`config.mk`:
```
export PLATFORM = ihp-sg13g2
export DESIGN_NAME = majority_seq_ctrl_flat
export DESIGN_NICKNAME = d
export VERILOG_FILES = /design/src/rtl/majority_seq_ctrl_if.sv /design/src/rtl/majority_seq_ctrl.sv /design/src/flat_wrapper.sv
export SDC_FILE = /design/constraint.sdc
export NUM_CORES = 1
export LEC_CHECK = 0
export BUFFER_PORTS_ARGS = -buffer_cell sg13g2_buf_4
export CORE_MARGIN = 35
export CORE_UTILIZATION = 50
export CTS_CLUSTER_DIAMETER = 60
export DETAILED_ROUTE_END_ITERATION = 8
export PLACE_DENSITY = 0.74
export REMOVE_ABC_BUFFERS = 1
export SYNTH_ARGS = -nofsm -noshare
export SYNTH_HDL_FRONTEND = slang
export SYNTH_SLANG_ARGS = --single-unit
export TNS_END_PERCENT = 20
```
`constraint.sdc`:
```
create_clock -name clk -period 3.6 [get_ports clk]
set_input_delay 0.36 -clock clk [delete_from_list [all_inputs] [get_ports clk]]
set_output_delay 0.36 -clock clk [all_outputs]
set_load 0.02 [all_outputs]
```
`src/rtl/majority_seq_ctrl_if.sv`:
```
`default_nettype none
// ============================================================================
// Module      : majority_seq_ctrl_if
// Description : Input word and output result valid/ready bundle for the
//               multi-cycle majority voter.
// Revision    : 1.0 - initial release
// ============================================================================
interface majority_seq_ctrl_if #(
    parameter int WIDTH = 32,
    parameter int CW    = $clog2(WIDTH + 1)
);
    logic             in_valid;
    logic             in_ready;
    logic [WIDTH-1:0] in_data;
    logic             out_valid;
    logic             out_ready;
    logic             out_maj;
    logic [CW-1:0]    out_ones;

    modport master (
        output in_valid, in_data, out_ready,
        input  in_ready, out_valid, out_maj, out_ones
    );

    modport slave (
        input  in_valid, in_data, out_ready,
        output in_ready, out_valid, out_maj, out_ones
    );
endinterface
`default_nettype wire

```
`src/rtl/majority_seq_ctrl.sv`:
```
`default_nettype none
// ============================================================================
// Module      : majority_seq_ctrl
// Description : Multi-cycle 32-bit majority voter; popcounts one CHUNK-bit
//               slice per cycle and reports ones count and majority bit.
// Revision    : 1.0 - initial release
// ============================================================================
module majority_seq_ctrl #(
    parameter int WIDTH = 32,
    parameter int CHUNK = 4,
    parameter int CW    = $clog2(WIDTH + 1)
) (
    input  wire logic          clk,
    input  wire logic          rst,
    input  wire logic          clear,
    majority_seq_ctrl_if.slave bus,
    output logic               busy
);
    localparam int NCHUNK = WIDTH / CHUNK;
    localparam int IW     = (NCHUNK > 1) ? $clog2(NCHUNK) : 1;
    // 2*ones >= WIDTH rewritten as ones >= ceil(WIDTH/2); ties vote 1.
    localparam logic [CW-1:0] MAJ_THRESH = CW'((WIDTH + 1) / 2);
    localparam logic [IW-1:0] IDX_LAST   = IW'(NCHUNK - 1);

    typedef enum logic [1:0] {
        ST_IDLE  = 2'd0,
        ST_COUNT = 2'd1,
        ST_DONE  = 2'd2
    } state_t;

    state_t           state_q, state_d;
    logic [WIDTH-1:0] word_q, word_d;
    logic [CW-1:0]    ones_q, ones_d;
    logic [IW-1:0]    idx_q, idx_d;
    logic             maj_q, maj_d;
    logic [CW-1:0]    res_ones_q, res_ones_d;

    logic [CHUNK-1:0] slice;
    logic [CW-1:0]    slice_cnt;
    logic [CW-1:0]    ones_sum;

    always_comb begin
        slice     = word_q[idx_q*CHUNK +: CHUNK];
        slice_cnt = '0;
        for (int i = 0; i < CHUNK; i++) begin
            slice_cnt = slice_cnt + CW'(slice[i]);
        end
        ones_sum  = ones_q + slice_cnt;
    end

    always_comb begin
        state_d    = state_q;
        word_d     = word_q;
        ones_d     = ones_q;
        idx_d      = idx_q;
        maj_d      = maj_q;
        res_ones_d = res_ones_q;

        if (clear) begin
            // Abort keeps the last published result but drops any in-flight word.
            state_d = ST_IDLE;
            ones_d  = '0;
            idx_d   = '0;
        end else begin
            case (state_q)
                ST_IDLE: begin
                    if (bus.in_valid) begin
                        word_d  = bus.in_data;
                        ones_d  = '0;
                        idx_d   = '0;
                        state_d = ST_COUNT;
                    end
                end
                ST_COUNT: begin
                    ones_d = ones_sum;
                    if (idx_q == IDX_LAST) begin
                        res_ones_d = ones_sum;
                        maj_d      = (ones_sum >= MAJ_THRESH);
                        state_d    = ST_DONE;
                    end else begin
                        idx_d = idx_q + IW'(1);
                    end
                end
                ST_DONE: begin
                    if (bus.out_ready) begin
                        state_d = ST_IDLE;
                    end
                end
                default: begin
                    state_d = ST_IDLE;
                end
            endcase
        end
    end

    always_ff @(posedge clk or posedge rst) begin
        if (rst) begin
            state_q    <= ST_IDLE;
            word_q     <= '0;
            ones_q     <= '0;
            idx_q      <= '0;
            maj_q      <= 1'b0;
            res_ones_q <= '0;
        end else begin
            state_q    <= state_d;
            word_q     <= word_d;
            ones_q     <= ones_d;
            idx_q      <= idx_d;
            maj_q      <= maj_d;
            res_ones_q <= res_ones_d;
        end
    end

    assign bus.in_ready  = (state_q == ST_IDLE);
    assign bus.out_valid = (state_q == ST_DONE);
    assign bus.out_maj   = maj_q;
    assign bus.out_ones  = res_ones_q;
    assign busy          = (state_q != ST_IDLE);

endmodule
`default_nettype wire
```
`src/flat_wrapper.sv`:
```
// flat-port wrapper written by rule: the top's interface ports become plain ports
module majority_seq_ctrl_flat 
#(
    parameter int WIDTH = 32,
    parameter int CHUNK = 4,
    parameter int CW    = $clog2(WIDTH + 1)
)
  (clk, rst, clear, busy, bus_in_valid, bus_in_data, bus_out_ready, bus_in_ready, bus_out_valid, bus_out_maj, bus_out_ones);
  majority_seq_ctrl_if #(.WIDTH(WIDTH), .CW(CW)) bus_i ();
  input  wire logic clk;
  input  wire logic rst;
  input  wire logic clear;
  output logic busy;
  input wire logic [$bits(bus_i.in_valid)-1:0] bus_in_valid;
  input wire logic [$bits(bus_i.in_data)-1:0] bus_in_data;
  input wire logic [$bits(bus_i.out_ready)-1:0] bus_out_ready;
  output wire logic [$bits(bus_i.in_ready)-1:0] bus_in_ready;
  output wire logic [$bits(bus_i.out_valid)-1:0] bus_out_valid;
  output wire logic [$bits(bus_i.out_maj)-1:0] bus_out_maj;
  output wire logic [$bits(bus_i.out_ones)-1:0] bus_out_ones;
  assign bus_i.in_valid = bus_in_valid;
  assign bus_i.in_data = bus_in_data;
  assign bus_i.out_ready = bus_out_ready;
  assign bus_in_ready = bus_i.in_ready;
  assign bus_out_valid = bus_i.out_valid;
  assign bus_out_maj = bus_i.out_maj;
  assign bus_out_ones = bus_i.out_ones;
  majority_seq_ctrl #(.WIDTH(WIDTH), .CHUNK(CHUNK), .CW(CW)) u_core (.clk(clk), .rst(rst), .clear(clear), .bus(bus_i), .busy(busy));
endmodule
```
==> results.sh, run 1 <==
export IMPL_path_cells="buf_1, mux4_1, mux2_2, nand3_1, a221oi_1, a21oi_2, buf_1, or4_1, nand3_1"
export IMPL_min_path_cells=2
export IMPL_ys_seq_area_share_pct=52.05
export IMPL_synthesis_area_um2=4707
export IMPL_cts_tree="done"
export IMPL_p_leak_nw=240.7
export IMPL_drt_iter0_markers=133
export IMPL_drv_fanout=0
export IMPL_dr_total_vias=1873
export IMPL_power_mw=1.375
export IMPL_taps=0
export IMPL_dieHeight_um=167.0
export IMPL_clockBufferDepth=2
export IMPL_globalRouteOverflowTotal=0
export IMPL_p_per_area_nw_per_um2=250.2
export IMPL_wl_um=8376
export IMPL_dpl_cell_area_um2=5333
export IMPL_final_common_cell="buf_4"
export IMPL_die_w_um=167.0
export IMPL_status="completed"
export IMPL_setup_worst_path_start_class="flop"
export IMPL_ys_ff_latch=50
export IMPL_critPathMaxFanout=8
export IMPL_yosys_cell_types_count=31
export IMPL_drive_above_1_share_pct=20.13
export IMPL_path_class="flop to flop"
export IMPL_setup_tns_final_ps=0
export IMPL_synth_comb_area_leader="multiplexers"
export IMPL_period_minus_slack_ps=1916
export IMPL_fillers=448
export IMPL_routedWlPerCell_um=28.11
export IMPL_cts_resized=0
export IMPL_ctsHoldBuffers=0
export IMPL_worst_slew_pin_slew_ps=370.4
export IMPL_dp_slack_ps=1697
export IMPL_routed_via_density=6.285
export IMPL_fin_cells=298
export IMPL_dp_hpwl_um=6901
export IMPL_cp_arrival_ps=2030
export IMPL_yosys_area_share_simple_pct=13.65
export IMPL_grt_pass1_wl_um=13020
export IMPL_synth_xor_area_share_pct=1.542
export IMPL_io_pins=47
export IMPL_slowest_delay_ps=280
export IMPL_fin_skew_ps=4.634
export IMPL_cts_made_buffers=9
export IMPL_holdWs_ps=306.5
export IMPL_die_area_um2=27900
export IMPL_fp_row_count=24
export IMPL_worstHoldEndpoint="u_core.bus.out_ones[3]"
export IMPL_clkLatencyLatePin_ps=230
export IMPL_htree_levels=3
export IMPL_firstDrtPassIters=4
export IMPL_final_nets=331
export IMPL_yosys_warnings=1
export IMPL_area_growth_pct=16.77
export IMPL_grt_usage_pct=4.155
export IMPL_initial_utilization_pct=53.51
export IMPL_min_from="u_core.bus.out_ones[3]"
export IMPL_multi_input_area_um2=2010
export IMPL_drtAntennaViolNets=0
export IMPL_rsz0062_at_grt="false"
export IMPL_io_buffers=46
export IMPL_hold_path_class="flop to flop"
export IMPL_placedCellCount=283
export IMPL_grt_pass1_vias=2029
export IMPL_r2r_end="u_core.bus.out_ones[5]"
export IMPL_r2r_slack_ps=1680
export IMPL_crit_buf_inv=2
export IMPL_setup_viol=0
export IMPL_worstPathRequired_ps=3710
export IMPL_diodes=0
export IMPL_fmaxAchievable_mhz=522.0
export IMPL_final_util_pct=62.48
export IMPL_critPathSlowestCell="a221oi_1"
export IMPL_path_clk_slew_ps=50
export IMPL_final_seq_area_um2=2449
export IMPL_period_share_pct=53.21
export IMPL_worst_r2r_path_depth=9
export IMPL_slew_headroom_pct=85.23
export IMPL_fin_area_um2=5496
export IMPL_clock_sinks=50
export IMPL_drc_errors=0
export IMPL_final_cell_mix="55 x buf_4, 50 x dfrbpq_1, 33 x mux2_1"
export IMPL_end_kind="flop"
export IMPL_cts_setup_buffers=0
export IMPL_grt_max_degree=9
export IMPL_hold_violations=0
export IMPL_synth_compound_area_share_pct=7.050
export IMPL_vdd_drop_max_uv=2367
export IMPL_synthCells=231
export IMPL_drv_cap=0
export IMPL_clockRootBuffer="buf_4"
export IMPL_synthFlopType="dfrbpq_1"
export IMPL_antenna_found_initial=0
export IMPL_synth_mux_area_share_pct=20.47
export IMPL_core_um2=8796
export IMPL_slew_violations=0
export IMPL_critPathTopFamily="compound AO/OA/AOI/OAI gates"
export IMPL_syn_area_per_cell_um2=20.37
export IMPL_gp_congestion=0.5217
export IMPL_setup_slack_ps=1684
export IMPL_r2r_start="u_core.idx_q[0]"
-- flip-flops by register name, summed over array words and instances, names as in the netlist --
name,cells
u_core.bus.out_ones,6
u_core.bus.out_maj,1
u_core.word_q,32
u_core.idx_q,3
u_core.state_q,2
u_core.ones_q,6
-- where the power goes --
| part | internal (mW) | switching [mW] |
|---|---|---|
| combinational | 0.132 | 0.124 |
| clock | 0.0971 | 0.120 |
| sequential | 0.863 | 0.0387 |
-- tightest hold or removal path, cell delays in order (launching register included) --
cell and delay, ps:
dfrbpq_1 190, nand2_1 30, nand3_1 50
-- layer usage --
metal / vias up / global-route usage [%] / routed length (um)
Metal2: 836 / 9.368 / 4088
Metal5: - / 0 / 0
Metal1: 1005 / - / -
Metal3: 32 / 7.408 / 4099
Metal4: 0 / 0 / 188
-- synthesized netlist by cell type (3+ instances only) --
cell	number	area share, %
dfrbpq_1	50	52
mux2_1	33	13
nand2_1	19	2.9
o21ai_1	19	3.7
nor2_1	18	2.8
inv_1	15	1.7
nand3_1	14	2.7
mux4_1	8	6.5
buf_1	7	1.1
a22oi_1	6	1.4
nand4_1	6	1.4
and2_1	4	0.77
a221oi_1	3	0.93
mux2_2	3	1.3
nor3_1	3	0.58
or4_1	3	0.93
xnor2_1	3	0.93
-- worst max path at each step --
stage	start	to	depth (start not counted)
after floorplan	u_core.state_q[1]	u_core.word_q[0]	4
after global placement	u_core.idx_q[0]	u_core.bus.out_ones[5]	9
after detailed placement	u_core.idx_q[0]	u_core.bus.out_ones[5]	9
after CTS	u_core.idx_q[0]	u_core.bus.out_ones[5]	9
after global routing	u_core.idx_q[0]	u_core.bus.out_ones[3]	9
final	u_core.idx_q[0]	u_core.bus.out_ones[5]	9
-- kinds of logic (layout without fill, tap and decap cells) --
| family | after synthesis | count (layout) |
|---|---|---|
| XOR/XNOR | 5 | 5 |
| AO/OA/AOI/OAI | 32 | 32 |
| multiplexers | 44 | 44 |
| buffers and inverters | 26 | 93 |
| flip-flops | 50 | 50 |
| AND/OR/NAND/NOR | 74 | 74 |
-- cell type report --
| cell class | count | area share (%) |
|---|---|---|
| timing repair buffer | 63 | 14.39 |
| clock inverter | 6 | 0.5943 |
| clock buffer | 9 | 2.377 |
| multi-input combinational | 155 | 36.58 |
| sequential | 50 | 44.57 |
| inverter | 15 | 1.486 |
Power figures use the tool's default switching activity.
==> run 2, diff against run 1 <==
==> constraint.sdc (replaced) <==
create_clock -name clk -period 1.9 [get_ports clk]
set_input_delay 0.19 -clock clk [delete_from_list [all_inputs] [get_ports clk]]
set_output_delay 0.19 -clock clk [all_outputs]
set_load 0.02 [all_outputs]
==> results.sh, run 2 (synthesized netlist as in run 1, its figures left out) <==
export IMPL_status="completed"
export IMPL_clkLatencyLatePin_ps=240
export IMPL_dp_hpwl_um=6984
export IMPL_initial_utilization_pct=53.51
export IMPL_grt_max_degree=9
export IMPL_vdd_drop_max_uv=4232
export IMPL_gp_congestion=0.5215
export IMPL_critPathMaxFanout=8
export IMPL_drt_iter0_markers=82
export IMPL_slew_headroom_pct=86.18
export IMPL_p_per_area_nw_per_um2=470.3
export IMPL_firstDrtPassIters=6
export IMPL_antenna_found_initial=0
export IMPL_ctsHoldBuffers=0
export IMPL_diodes=0
export IMPL_drc_errors=0
export IMPL_end_kind="flop"
export IMPL_cp_arrival_ps=1930
export IMPL_grt_usage_pct=4.262
export IMPL_r2r_start="u_core.idx_q[0]"
export IMPL_power_mw=2.622
export IMPL_routedWlPerCell_um=28.01
export IMPL_final_util_pct=63.39
export IMPL_path_class="flop to flop"
export IMPL_slew_violations=0
export IMPL_drive_above_1_share_pct=21.17
export IMPL_final_cell_mix="56 x buf_4, 50 x dfrbpq_1, 33 x mux2_1"
export IMPL_cts_made_buffers=9
export IMPL_drv_fanout=0
export IMPL_globalRouteOverflowTotal=0
export IMPL_cts_tree="done"
export IMPL_hold_path_class="input port to flop"
export IMPL_grt_pass1_wl_um=13490
export IMPL_clockBufferDepth=2
export IMPL_area_growth_pct=18.47
export IMPL_dieHeight_um=167.0
export IMPL_min_from="bus_in_data[19]"
export IMPL_io_pins=47
export IMPL_period_minus_slack_ps=1809
export IMPL_clock_sinks=50
export IMPL_final_common_cell="buf_4"
export IMPL_rsz0062_at_grt="false"
export IMPL_top_register="u_core.word_q"
export IMPL_taps=0
export IMPL_setup_worst_path_start_class="flop"
export IMPL_routed_via_density=6.153
export IMPL_drv_cap=0
export IMPL_wl_metal2_um=4267
export IMPL_worst_slew_pin_slew_ps=346.5
export IMPL_drtAntennaViolNets=0
export IMPL_hold_violations=0
export IMPL_fillers=428
export IMPL_fin_skew_ps=5.869
export IMPL_route_metal4_wl_um=89
export IMPL_core_um2=8796
export IMPL_die_w_um=167.0
export IMPL_metal3WireLength_um=4242
export IMPL_worstPathRequired_ps=2020
export IMPL_fp_row_count=24
export IMPL_final_nets=340
export IMPL_largest_reg_flops=32
export IMPL_period_share_pct=95.20
export IMPL_io_buffers=46
export IMPL_final_seq_area_um2=2449
export IMPL_p_leak_nw=239.8
export IMPL_multi_input_area_um2=2010
export IMPL_crit_start="u_core.idx_q[0]"
export IMPL_path_clk_slew_ps=50
export IMPL_dr_total_vias=1889
export IMPL_wl_um=8598
export IMPL_fmaxAchievable_mhz=552.9
export IMPL_grt_pass1_vias=2065
export IMPL_cts_resized=0
export IMPL_cts_setup_buffers=0
export IMPL_setup_viol=0
export IMPL_clockRootBuffer="buf_4"
export IMPL_htree_levels=3
export IMPL_die_area_um2=27900
## run 2: power breakdown
part	switching (mW)	internal (mW)
Combinational	0.239	0.261
Clock	0.231	0.184
Sequential	0.0712	1.64
## run 2: worst max-delay path, cell delays in order, from the launching register on
cell and delay, ps:
dfrbpq_1 230, buf_1 180, mux4_1 190, mux2_2 150
nand3_1 110, a221oi_1 290, a21oi_2 180, buf_4 140
or4_1 180, nand3_1 40
## run 2: metal layers
metal,GRT usage (%),share of wire [%]
Metal3,7.506,49
Metal4,0,1.0
Metal2,9.726,50
Metal5,0,0
## run 2: final cells by class
type,instances,area share [%]
repair buffers,72,15.62
clock inverters,6,0.5857
multi-input cells,155,36.06
inverters,15,1.464
clock buffers,9,2.343
flip-flops and latches,50,43.93
## run 2: worst paths after layout
kind | endpoint | slack (ps) | cells past startpoint
min in group asynchronous | u_core.ones_q[5] | 280 | 2
min reg2reg | u_core.bus.out_ones[3] | 300 | 2
min | u_core.word_q[19] | 140 | 2
max reg2reg | u_core.bus.out_ones[3] | 90 | 9
max | u_core.bus.out_ones[3] | 90 | 9
max in group asynchronous | u_core.word_q[20] | 1120 | 4
## run 2: stage by stage
| stage | cells | TNS [ps] | setup WS (ps) | instance area [um2] | hold slack [ps] |
|---|---|---|---|---|---|
| 2_1_floorplan | 220 | -2349 | -73.42 | 4541 | 298.9 |
| 4_1_cts | 307 | 0 | 122.3 | 5576 | 130.5 |
| 6_report | 307 | 0 | 91.22 | 5576 | 139.9 |
| 5_1_grt | 307 | 0 | 11.01 | 5576 | 110.5 |
| 3_5_place_dp | 292 | 0 | 153.8 | 5412 | 298.1 |
| 3_3_place_gp | 291 | 0 | 210.7 | 5405 | 294.5 |
==> run 3, diff against run 2 <==
--- a/config.mk
+++ b/config.mk
@@ -11,6 +11,7 @@
 export CTS_CLUSTER_DIAMETER = 60
 export DETAILED_ROUTE_END_ITERATION = 8
 export PLACE_DENSITY = 0.74
+export RECOVER_POWER = 100
 export REMOVE_ABC_BUFFERS = 1
 export SYNTH_ARGS = -nofsm -noshare
 export SYNTH_HDL_FRONTEND = slang
==> results.sh, run 3 (synthesized netlist as in run 1, its figures left out) <==
export IMPL_setup_viol=0
export IMPL_io_buffers=46
export IMPL_cts_made_buffers=9
export IMPL_dr_total_vias=1887
export IMPL_min_from="bus_in_data[19]"
export IMPL_p_leak_nw=241.2
export IMPL_drc_errors=0
export IMPL_routedWlPerCell_um=28.00
export IMPL_globalRouteOverflowTotal=0
export IMPL_wl_um=8596
export IMPL_worst_slew_pin_slew_ps=345.3
export IMPL_hold_path_class="input port to flop"
export IMPL_placedCellCount=292
export IMPL_clkLatencyLatePin_ps=240
export IMPL_final_cell_mix="50 x dfrbpq_1, 45 x buf_4, 33 x mux2_1, 33 x buf_1, 21 x inv_1"
export IMPL_dp_hpwl_um=6984
export IMPL_setup_worst_path_start_class="flop"
export IMPL_io_pins=47
export IMPL_gp_congestion=0.5215
export IMPL_top_register="u_core.word_q"
export IMPL_r2r_start="u_core.idx_q[0]"
export IMPL_final_common_cell="dfrbpq_1"
export IMPL_holdWs_ps=140.0
export IMPL_antenna_found_initial=0
export IMPL_die_area_um2=27900
export IMPL_grt_pass1_wl_um=13490
export IMPL_slew_violations=0
export IMPL_crit_path_frequent_cell="nand3_1"
export IMPL_r2r_end="u_core.bus.out_ones[3]"
export IMPL_setup_slack_ps=109.6
export IMPL_largest_reg_flops=32
export IMPL_min_path_cells=2
export IMPL_firstDrtPassIters=4
export IMPL_power_mw=2.615
export IMPL_hold_violations=0
export IMPL_period_minus_slack_ps=1790
export IMPL_drtAntennaViolNets=0
export IMPL_routed_via_density=6.147
export IMPL_path_class="flop to flop"
export IMPL_r2r_slack_ps=110
export IMPL_cts_setup_buffers=0
export IMPL_fmaxAchievable_mhz=558.5
export IMPL_path_clk_slew_ps=50
export IMPL_drive_above_1_share_pct=16.61
export IMPL_slew_headroom_pct=86.23
export IMPL_htree_levels=3
export IMPL_diodes=0
export IMPL_initial_utilization_pct=53.51
export IMPL_p_per_area_nw_per_um2=475.7
export IMPL_fin_skew_ps=6.380
export IMPL_vdd_drop_max_uv=4232
export IMPL_drv_cap=0
export IMPL_drt_iter0_markers=65
export IMPL_drv_fanout=0
export IMPL_final_nets=340
export IMPL_period_share_pct=94.23
export IMPL_clockRootBuffer="buf_4"
export IMPL_grt_pass1_vias=2065
export IMPL_taps=0
export IMPL_status="completed"
export IMPL_die_w_um=167.0
export IMPL_worstHoldEndpoint="u_core.word_q[19]"
export IMPL_worstPathRequired_ps=2020
export IMPL_critPathTopFamily="compound AO/OA/AOI/OAI gates"
export IMPL_worst_r2r_path_depth=9
export IMPL_ctsHoldBuffers=0
export IMPL_area_growth_pct=16.81
export IMPL_fin_cells=307
export IMPL_cts_tree="done"
export IMPL_critPathSlowestCell="a221oi_1"
export IMPL_clockBufferDepth=2
export IMPL_end_kind="flop"
export IMPL_grt_max_degree=9
export IMPL_critPathMaxFanout=8
export IMPL_core_um2=8796
export IMPL_path_cells="buf_1, mux4_1, mux2_2, nand3_1, a221oi_1, a21oi_2, buf_4, or4_1, nand3_1"
export IMPL_dieHeight_um=167.0
export IMPL_grt_usage_pct=4.262
export IMPL_fp_row_count=24
export IMPL_slowest_delay_ps=280
export IMPL_clock_sinks=50
export IMPL_cp_arrival_ps=1910
export IMPL_cts_resized=0
export IMPL_rsz0062_at_grt="false"
export IMPL_dp_slack_ps=153.8
export IMPL_crit_buf_inv=2
run 3: per-stage QoR:
| stage | cell area, um2 | TNS (ps) | utilization [%] |
|---|---|---|---|
| after CTS | 5576 | 0 | 63.39 |
| final | 5498 | 0 | 62.50 |
| after global routing | 5498 | 0 | 62.50 |
| after floorplan | 4541 | -2349 | - |
| after global placement | 5405 | 0 | 61.45 |
| after detailed placement | 5412 | 0 | 61.53 |
run 3: report_power, final:
group / switching [mW] / internal [mW] / total, mW
Sequential: 0.0713 / 1.64 / 1.71
Combinational: 0.238 / 0.255 / 0.493
Clock: 0.231 / 0.184 / 0.416
Total: 0.541 / 2.07 / 2.62
run 3: worst reg2reg max path, delay by kind of cell (launching register included):
kind                   cells  stage delay [ps]
AOI/OAI and AO/OA          2              460
buffers and inverters      2              320
DFF                        1              230
muxes                      2              340
and+or+nand+nor            3              330
run 3: layout make-up:
type                            instances  area (um2)
Fill cell                             436        3299
Sequential cell                        50        2449
Multi-Input combinational cell        155        2009
Timing Repair Buffer                   72       794.7
Clock buffer                            9       130.6
Inverter                               15       81.65
Clock inverter                          6       32.66
run 3: worst max-delay path by stage:
stage / end / cells past startpoint / from / slack [ps]
floorplan: u_core.word_q[0] / 4 / u_core.state_q[1] / -70
global placement: u_core.bus.out_ones[5] / 9 / u_core.idx_q[0] / 210
detailed placement: u_core.bus.out_ones[5] / 9 / u_core.idx_q[0] / 150
CTS: u_core.bus.out_ones[5] / 9 / u_core.idx_q[0] / 120
global route: u_core.bus.out_ones[3] / 9 / u_core.idx_q[0] / 10
finish: u_core.bus.out_ones[3] / 9 / u_core.idx_q[0] / 110
run 3: routing by layer:
metal / up-vias / track usage (%) / routed length, um
Metal1: 1025 / - / -
Metal2: 837 / 9.726 / 4252
Metal4: 2 / 0 / 107
Metal3: 23 / 7.506 / 4229
Metal5: - / 0 / 7
